File: config.mk
export PLATFORM = ihp-sg13g2
export DESIGN_NAME = encoder8to3_scan
export DESIGN_NICKNAME = d
export VERILOG_FILES = /design/src/rtl/encoder_pkg.sv /design/src/rtl/prio_enc8.sv /design/src/rtl/encoder8to3_scan.sv
export SDC_FILE = /design/constraint.sdc
export NUM_CORES = 1
export LEC_CHECK = 0
export BUFFER_PORTS_ARGS = -buffer_cell sg13g2_buf_2
export CAP_MARGIN = 20
export CELL_PAD_IN_SITES_DETAIL_PLACEMENT = 1
export CELL_PAD_IN_SITES_GLOBAL_PLACEMENT = 2
export CORE_UTILIZATION = 38
export CTS_BUF_LIST = sg13g2_buf_8
export DETAILED_ROUTE_END_ITERATION = 16
export GPL_TIMING_DRIVEN = 0
export PLACE_DENSITY = 0.86
export SYNTH_ARGS = -nofsm -noshare
export SYNTH_HDL_FRONTEND = slang
export SYNTH_SLANG_ARGS = --single-unit
File: constraint.sdc
create_clock -name clk -period 3.27 [get_ports clk]
set_input_delay 0.327 -clock clk [delete_from_list [all_inputs] [get_ports clk]]
set_output_delay 0.327 -clock clk [all_outputs]
set_load 0.01 [all_outputs]
File: src/rtl/encoder_pkg.sv
`timescale 1ns/1ps
// -----------------------------------------------------------------------------
// encoder_pkg
// Shared constants and types for the sequential 8-to-3 scan encoder.
//   N            : request vector width (fixed at 8)
//   IDXW         : index width, $clog2(N)
//   scan_state_t : controller state (IDLE while waiting for a vector,
//                  SCAN while emitting indices of the current vector)
// -----------------------------------------------------------------------------
package encoder_pkg;

   localparam int N    = 8;
   localparam int IDXW = $clog2(N);

   typedef enum logic {
      IDLE = 1'b0,
      SCAN = 1'b1
   } scan_state_t;

endpackage : encoder_pkg

File: src/rtl/prio_enc8.sv
`timescale 1ns/1ps
// -----------------------------------------------------------------------------
// prio_enc8
// Combinational LSB-first priority encoder over an 8-bit vector.
// Ports:
//   vec_i          [N-1:0]    vector to encode
//   idx_o          [IDXW-1:0] index of the lowest set bit (0 when vec_i == 0)
//   one_hot_only_o            vec_i has exactly one bit set
//   nonzero_o                 vec_i has at least one bit set
// -----------------------------------------------------------------------------
module prio_enc8
   import encoder_pkg::*;
(
   input  logic [N-1:0]    vec_i,
   output logic [IDXW-1:0] idx_o,
   output logic            one_hot_only_o,
   output logic            nonzero_o
);

   always_comb begin
      idx_o = '0;
      // Walk from MSB down so the lowest set bit is the last one written.
      for (int i = N - 1; i >= 0; i--) begin
         if (vec_i[i]) begin
            idx_o = IDXW'(i);
         end
      end
   end

   assign nonzero_o      = |vec_i;
   // Clearing the lowest set bit leaves nothing only for a one-hot vector.
   assign one_hot_only_o = nonzero_o && ((vec_i & (vec_i - N'(1))) == '0);

endmodule : prio_enc8

File: src/rtl/encoder8to3_scan.sv
`timescale 1ns/1ps
// -----------------------------------------------------------------------------
// encoder8to3_scan
// Sequential 8-to-3 encoder: accepts an 8-bit request vector and emits the
// index of every set bit, lowest first, one index per output transfer.
// Ports:
//   clk         clock, rising edge
//   rst         synchronous active-high reset
//   in_valid    D is presented
//   in_ready    block accepts D this cycle (combinational from state/out_ready)
//   D   [7:0]   request vector, any population count
//   out_valid   A holds a valid index
//   out_ready   consumer takes A this cycle
//   A   [2:0]   index of the lowest remaining set bit (0 when !out_valid)
//   last        A is the final index of the current vector
//   multi       current vector had more than one bit set when loaded
//   zero        one-cycle pulse after an all-zero vector was accepted
//   dbg_state_o current controller state, for observation only
//
// Handshake: on both ports a transfer happens on a rising edge where
// valid && ready. The source holds its data stable while valid is high and
// ready is low; valid never depends on ready. in_ready is raised in SCAN
// only on the final index being taken, so a new vector can follow the last
// index of the previous one with no bubble.
// -----------------------------------------------------------------------------
module encoder8to3_scan
   import encoder_pkg::*;
(
   input  logic            clk,
   input  logic            rst,
   input  logic            in_valid,
   output logic            in_ready,
   input  logic [N-1:0]    D,
   output logic            out_valid,
   input  logic            out_ready,
   output logic [IDXW-1:0] A,
   output logic            last,
   output logic            multi,
   output logic            zero,
   output scan_state_t     dbg_state_o
);

   scan_state_t state_q, state_d;
   logic [N-1:0] pending_q, pending_d;
   logic         multi_q, multi_d;
   logic         zero_q, zero_d;

   logic [IDXW-1:0] enc_idx;
   logic            enc_one_hot;
   logic            enc_nonzero;

   logic in_fire;
   logic out_fire;

   prio_enc8 u_prio_enc8 (
      .vec_i          (pending_q),
      .idx_o          (enc_idx),
      .one_hot_only_o (enc_one_hot),
      .nonzero_o      (enc_nonzero)
   );

   // Outputs other than in_ready depend on registers only.
   assign out_valid   = (state_q == SCAN);
   assign A           = out_valid ? enc_idx : '0;
   assign last        = out_valid && enc_one_hot;
   assign multi       = out_valid && multi_q;
   assign zero        = zero_q;
   assign dbg_state_o = state_q;

   assign in_ready = (state_q == IDLE) || (last && out_ready);
   assign in_fire  = in_valid && in_ready;
   assign out_fire = out_valid && out_ready;

   always_comb begin
      state_d   = state_q;
      pending_d = pending_q;
      multi_d   = multi_q;
      zero_d    = 1'b0;

      // Retire the index being taken; the final one ends the vector.
      if (out_fire) begin
         pending_d = pending_q & ~(N'(1) << enc_idx);
         if (last) begin
            state_d = IDLE;
         end
      end

      // A same-cycle accept overrides the return to IDLE.
      if (in_fire) begin
         if (D != '0) begin
            pending_d = D;
            multi_d   = (D & (D - N'(1))) != '0;
            state_d   = SCAN;
         end else begin
            pending_d = '0;
            multi_d   = 1'b0;
            zero_d    = 1'b1;
            state_d   = IDLE;
         end
      end
   end

   always_ff @(posedge clk) begin
      if (rst) begin
         state_q   <= IDLE;
         pending_q <= '0;
         multi_q   <= 1'b0;
         zero_q    <= 1'b0;
      end else begin
         state_q   <= state_d;
         pending_q <= pending_d;
         multi_q   <= multi_d;
         zero_q    <= zero_d;
      end
   end

endmodule : encoder8to3_scan

# Word-level counts from Yosys, hierarchy flattened
# Cells that the tools add are included.
[totals]
regBits = 11
input_bits = 12
out_inout_bits = 9
elab_cells = 46
[classes]
addsub = 2
shifts = 1
n_mux = 18
n_bitwise = 6
reduce_logical = 15
[ops]
columns = ["operator", "count"]
rows = [
  ["$mux 3", 9],
  ["$and 8x8->8", 3],
  ["$mux 8", 3],
  ["$reduce_bool 8->1", 2],
  ["$sub 8x1->8 const B", 2],
  ["$logic_not 8->1", 1],
  ["$not 8->8", 1],
  ["$reduce_or 8->1", 1],
  ["$shl 1x3->8 const A", 1],
  ["$logic_and 1x1->1", 6],
  ["$mux 1", 6],
  ["$reduce_bool 2->1", 2],
  ["$not 1->1", 2],
  ["$reduce_and 2->1", 1],
  ["$reduce_or 2->1", 1],
  ["$logic_or 1x1->1", 1],
]

# Depth between registers and ports, before layout
# Gate-level depths: netlist (run 1).
[depth]
depth_word = 13
depth_mapped = 7
mapped_depth_nobuf = 5

# By module
# From an unflattened synthesis (run 1), not the netlist that was laid out.
[hier_totals]
cells_unflattened = 103
area_unflattened_um2 = 1389.8
[by_module_without_submodules]
columns = ["module", "n_inst", "cells_per_inst", "area_each_um2", "seq_area_each_um2"]
rows = [
  ["encoder8to3_scan", 1, 79, 1161.2, 538.9],
  ["prio_enc8", 1, 24, 228.5, 0.0],
]

# Worst setup path after synthesis (run 1)
# No wires, ideal clock.
[synth_path]
kind = "flip-flop to output port"
startpoint = "register pending_q[1]"
endpoint = "output in_ready"
arrival_time_ns = 0.959
required_time_ns = 2.943
path_slack_ns = 1.984
stages_incl_launch_ff = 6
n_path_buf = 0
cell_sequence = "dfrbpq_1 -> nor4_2 -> nor2b_2 -> mux2_2 -> nor3_1 -> nand2b_1"
[synth_between]
elab_chain_len = 7
word_cells_on_any_way = 8
cone_classes = "1 x add/sub; 1 x bitwise; 6 x reduce/logical"
[synth_rtl]
columns = ["item", "line_no", "source"]
rows = [
  ["from (decl)", "encoder8to3_scan.sv:44", "logic [N-1:0] pending_q, pending_d;"],
  ["from (signal assigned)", "encoder8to3_scan.sv:111", "pending_q <= pending_d;"],
  ["$sub 8x1->8", "prio_enc8.sv:32", "assign one_hot_only_o = nonzero_o && ((vec_i & (vec_i - N'(1))) == '0);"],
  ["$and 8x8->8", "prio_enc8.sv:32", ""],
  ["$logic_not 8->1", "prio_enc8.sv:32", ""],
  ["$logic_and 1x1->1 (*)", "prio_enc8.sv:32", ""],
  ["$logic_and 1x1->1 (*)", "encoder8to3_scan.sv:65", "assign last = out_valid && enc_one_hot;"],
  ["$logic_and 1x1->1 (*)", "encoder8to3_scan.sv:70", "assign in_ready = (state_q == IDLE) || (last && out_ready);"],
  ["$logic_or 1x1->1 (*)", "encoder8to3_scan.sv:70", ""],
  ["to (decl)", "encoder8to3_scan.sv:32", "output logic in_ready,"],
]
# Mark *: on every way between the ends. The rest lies on a longest branch, timed or not.

# Worst setup path in the final report (run 1)
[layout_path]
startpoint = "register pending_q[0]"
endpoint = "output in_ready"
# Same word-level chain as after synthesis.

==> reports/qor.txt, run 1 <==
HP Start: multi_q
skew final: 0.5510 ps
Placed Cells: 158
Die H: 102.0 µm
pins over their fanout limit: 0
Worst slew margin: 0.9167
minimum clock period: 1738 ps
Power Density: 212.6 nW/µm²
clk slew on worst S/H paths: 30 ps
maximum clock path buffer count: 2
Fmax: 575.2 MHz
via count: 905
Synth Register Bits: 11
drt pass-1 iters: 4
outcome: finished, final reports clean
Tightest Pin Transition: 208.9 ps
cts hold-fix bufs: 0
first-pass GRT wire length: 5803 µm
fill count: 325
Worst Path Required: 2940 ps
port buffer count: 20
Leak: 132.3 nW
Post-DRT Antenna Nets: 0
RePlAce Congestion: 0.4900
sequential cell area fraction in the yosys report: 0.3156
# clock sinks: 11
die width: 102.0 µm
CP startpoint: pending_q[0]
Hold Path Class: flip-flop to flip-flop
largest net degree at the start of global routing: 9
final WL: 3539 µm
TAP cells: 0
Tot GR Track Use: 0.04922
RSZ-0062 raised after global routing: false
row count: 17
vias per cell: 5.586
Mapped Cells: 122
TNS Setup: 0 ps
Max H-tree Level: 1
final worst path period share: 0.5316
DRC viols: 0
final slew viol count: 0
Final Non-Filler Cells: 162
Resized cells post-CTS: 0
worst path arrival time: 1410 ps
largest fanout on the critical path: 8
wire length per cell: 21.85 µm
Worst setup EP type: primary output
full die area: 10410 µm²
area delta synth->final: 21.89%
CTS tree: built
post-CTS setup buffer count: 0
Final Power: 0.4425 mW
Hold Fails Final Rpt: 0
Worst VDD drop: 2615 µV
half-perimeter wire length after placement: 2921 µm
final setup vio count: 0
startpoint type of the worst setup path: flip-flop
YS warnings: 1
Nets: 175
vias in the first global route: 993
core area: 4287 µm²
Distinct cells, synth: 25
Root Buffer: buf_8
R2R setup slack: 1860 ps
RR Startpoint: pending_q[0]
TritonCTS buffer count: 3
I/O pin count: 21
Antenna Cells: 0
initial antenna violation count: 0
Clock Latency Late Sink: 130 ps
GRT overflow: 0
initial DRC count: 52
critical path class: flip-flop to primary output
number of max-cap violations: 0
post-synthesis area per instance: 13.99 µm²
starting density of the core: 0.3982
layout cell share with drive strength beyond 1: 0.2037
mapped cell area: 1707 µm²
[routing by layer]
metal,vias up,global-route usage,wire length (µm)
Metal1,501,-,-
Metal2,402,0.1346,1986
Metal3,2,0.07126,1549
Metal4,0,0,3
Metal5,-,0,0
[power breakdown]
part           internal [mW]  switching [mW]
clock network         0.0685          0.0358
registers              0.199         0.00888
logic                 0.0691          0.0611
total                  0.337           0.106
[worst paths after layout]
kind / to / cells past startpoint
hold / removal: multi_q / 2
hold reg to reg: multi_q / 2
setup / recovery: in_ready / 8
setup reg to reg: pending_q[4] / 8
[synthesized netlist by cell type]
cell / instances / area (µm²)
or3_1: 2 / 25.40
a21oi_1: 11 / 99.79
nor3_1: 9 / 81.65
nand3b_1: 2 / 25.40
dfrbpq_1: 11 / 538.9
nor4_1: 5 / 54.43
nand2b_1: 6 / 54.43
mux2_1: 9 / 163.3
nor2b_1: 9 / 81.65
inv_1: 7 / 38.10
nand3_1: 2 / 18.14
or2_2: 1 / 10.89
nor2_1: 14 / 101.6
mux2_2: 2 / 39.92
or4_1: 2 / 29.03
a21o_2: 1 / 14.52
and2_1: 3 / 27.22
nor2b_2: 1 / 12.70
buf_8: 4 / 94.35
xor2_1: 1 / 14.52
nor4_2: 1 / 21.77
tiehi: 1 / 7.258
o21ai_1: 12 / 108.9
buf_1: 4 / 29.03
nand2_1: 2 / 14.52
[cell type report]
class,instances,area [µm²],area share
Sequential cell,11,538.9,0.2589
Inverter,7,38.10,0.01831
Buffer,8,123.4,0.05928
Clock buffer,3,70.76,0.03400
Tie cell,11,79.83,0.03836
Clock inverter,1,5.443,0.002616
Timing Repair Buffer,26,225.0,0.1081
Multi-Input combinational cell,95,999.7,0.4804
[critical path, cell delays in order, from the launching register on]
cell      delay [ps]
dfrbpq_1         180
buf_8             80
buf_1            140
nor4_2           150
nor2b_2          170
mux2_2           210
nor3_1           160
nand2b_1         110
buf_2             90
[registers in the layout, indices dropped and copies added (netlist names)]
signal / flops
dbg_state_o: 1
multi_q: 1
pending_q: 8
zero: 1
[placed cells by master (no fill, tap or decap), types with 3 or more instances in the layout]
cell type  count
a21oi_1       11
and2_1         3
buf_1         10
buf_2         20
buf_8          7
dfrbpq_1      11
inv_1          8
mux2_1         9
nand2b_1       6
nor2_1        14
nor2b_1        9
nor3_1         9
nor4_1         5
o21ai_1       12
tiehi         11
[metrics by stage]
| stage | worst slack [ps] | utilization | hold slack, ps | area, µm² |
|---|---|---|---|---|
| finish | 1532 | 0.4854 | 387.6 | 2081 |
| global route | 1410 | 0.4854 | 398.2 | 2081 |
| CTS | 1498 | 0.4854 | 384.8 | 2081 |
| detailed placement | 1655 | 0.4676 | 374.6 | 2005 |
| global placement | 1780 | 0.4575 | 380.2 | 1961 |
| floorplan | 1984 | - | 361.1 | 1780 |
[cell families after synthesis]
kind of cell              after synthesis  synth area share
buffers and inverters                  15           0.09458
AOI/OAI and AO/OA                      24            0.1307
and+or+nand+nor                        59            0.3273
DFF                                    11            0.3156
xor gates and xnor gates                1          0.008502
other                                   1          0.004251
muxes                                  11            0.1190
(Power assumes the default switching activity.)
==> run 2, diff against run 1 <==
- CORE_UTILIZATION: 38 -> 36
- PLACE_DENSITY: 0.86 -> 0.82
- clock period: 3.27 -> 1.7 ns (I/O delays scaled with it)
==> reports/qor.txt, run 2 (synthesis results as in run 1) <==
switch share: 0.2426
number of max-cap violations: 0
final setup vio count: 0
Clock Latency Late Sink: 130 ps
Worst slew margin: 0.9169
largest fanout on the critical path: 8
hold endpoint: dbg_state_o
Power Density: 410.9 nW/µm²
RR Startpoint: pending_q[0]
outcome: finished, final reports clean
HP Start: in_valid
maximum clock path buffer count: 2
I/O pin count: 21
port buffer count: 20
Worst VDD drop: 7657 µV
Tightest Pin Transition: 208.4 ps
Nets: 175
Combinational Power Share: 0.297
area delta synth->final: 21.89%
worst hold path depth: 3
Fmax: 614.8 MHz
critical path class: flip-flop to primary output
final WL: 3730 µm
R2R setup slack: 250 ps
DRC viols: 0
Resized cells post-CTS: 0
vias per cell: 5.660
Root Buffer: buf_8
largest net degree at the start of global routing: 9
Antenna Cells: 0
Final Non-Filler Cells: 162
Reg-to-Reg End: pending_q[3]
core area: 4380 µm²
Hold Path Class: input pin to flip-flop
half-perimeter wire length after placement: 3046 µm
worst path arrival time: 1460 ps
cts hold-fix bufs: 0
# clock sinks: 11
clk slew on worst S/H paths: 30 ps
RePlAce Congestion: 0.4921
layout cell share with drive strength beyond 1: 0.2037
first-pass GRT wire length: 6170 µm
drt pass-1 iters: 4
Pint: 0.6475 mW
startpoint type of the worst setup path: flip-flop
Hold Slack: 232.6 ps
Leak: 139.4 nW
pins over their fanout limit: 0
post-CTS setup buffer count: 0
max reg flops: 8
Max H-tree Level: 1
initial antenna violation count: 0
Worst setup EP type: primary output
GRT overflow: 0
Placed Cells: 158
die width: 103.9 µm
clock power share: 0.235
fraction of power consumed by sequential logic: 0.467
CTS tree: built
Top reg by flops: pending_q
minimum clock period: 1626 ps
Die H: 103.9 µm
TNS Setup: 0 ps
TAP cells: 0
skew final: 1.184 ps
full die area: 10790 µm²
final worst path period share: 0.9568
TritonCTS buffer count: 3
Tot GR Track Use: 0.05062
via count: 917
most frequent cells in the layout: buf_2 (20), nor2_1 (14), o21ai_1 (12)
Hold Fails Final Rpt: 0
starting density of the core: 0.3898
vias in the first global route: 1066
initial DRC count: 48
most common cell after layout, fill and taps aside: buf_2
Psw: 0.2074 mW
Final Power: 0.8551 mW
RSZ-0062 raised after global routing: false
Post-DRT Antenna Nets: 0
wire length per cell: 23.02 µm
final slew viol count: 0
row count: 17
worst reg2reg path depth: 8
Worst Path Required: 1530 ps
run 2: cell counts in the layout (fill, tap and decap cells not counted):
Identical to the previous run, type by type.
run 2: per-layer routing:
metal   global-route usage  wire length, µm  vias to the layer above
Metal4                   0               15                        0
Metal2              0.1367             2088                      416
Metal1                   -                -                      499
Metal5                   0                0                        -
Metal3             0.07405             1626                        2
run 2: area by class of cell:
cell class / instances / area, µm²
clock inverters: 1 / 5.443
fillers: 327 / 2299
flip-flops and latches: 11 / 538.9
multi-input cells: 95 / 999.7
repair buffers: 26 / 225.0
plain buffers: 8 / 123.4
inverters: 7 / 38.10
clock buffers: 3 / 70.76
tie cells: 11 / 79.83
run 2: metrics by stage:
step / worst slack [ps] / cell area [µm²] / utilization
detailed placement: 216.4 / 2005 / 0.4577
finish: 73.51 / 2081 / 0.4751
floorplan: 530.4 / 1780 / -
global placement: 362.8 / 1961 / 0.4478
CTS: 62.96 / 2081 / 0.4751
global route: 0.6961 / 2081 / 0.4751
run 2: power groups by stage:
stage / sequential [mW] / clock, mW / combinational [mW]
2_1_floorplan: 0.399 / 0 / 0.183
3_3_place_gp: 0.401 / 0 / 0.243
3_5_place_dp: 0.403 / 0 / 0.254
4_1_cts: 0.399 / 0.208 / 0.255
5_1_grt: 0.401 / 0.219 / 0.281
6_report: 0.399 / 0.201 / 0.254
run 2: critical path, stage by stage (launching register included):
cell and delay [ps]:
dfrbpq_1 180, buf_8 80, buf_1 150, nor4_2 170, nor2b_2 180, mux2_2 210, nor3_1 160, nand2b_1 110
buf_2 90
run 2: how the worst max path moves through the flow:
stage | start | endpoint | slack, ps | cells after the start
floorplan | pending_q[1] | pending_q[1] | 530 | 6
global placement | pending_q[1] | in_ready | 360 | 6
detailed placement | pending_q[0] | in_ready | 220 | 8
CTS | pending_q[0] | in_ready | 60 | 8
global route | pending_q[0] | in_ready | 0.7 | 8
finish | pending_q[0] | in_ready | 70 | 8
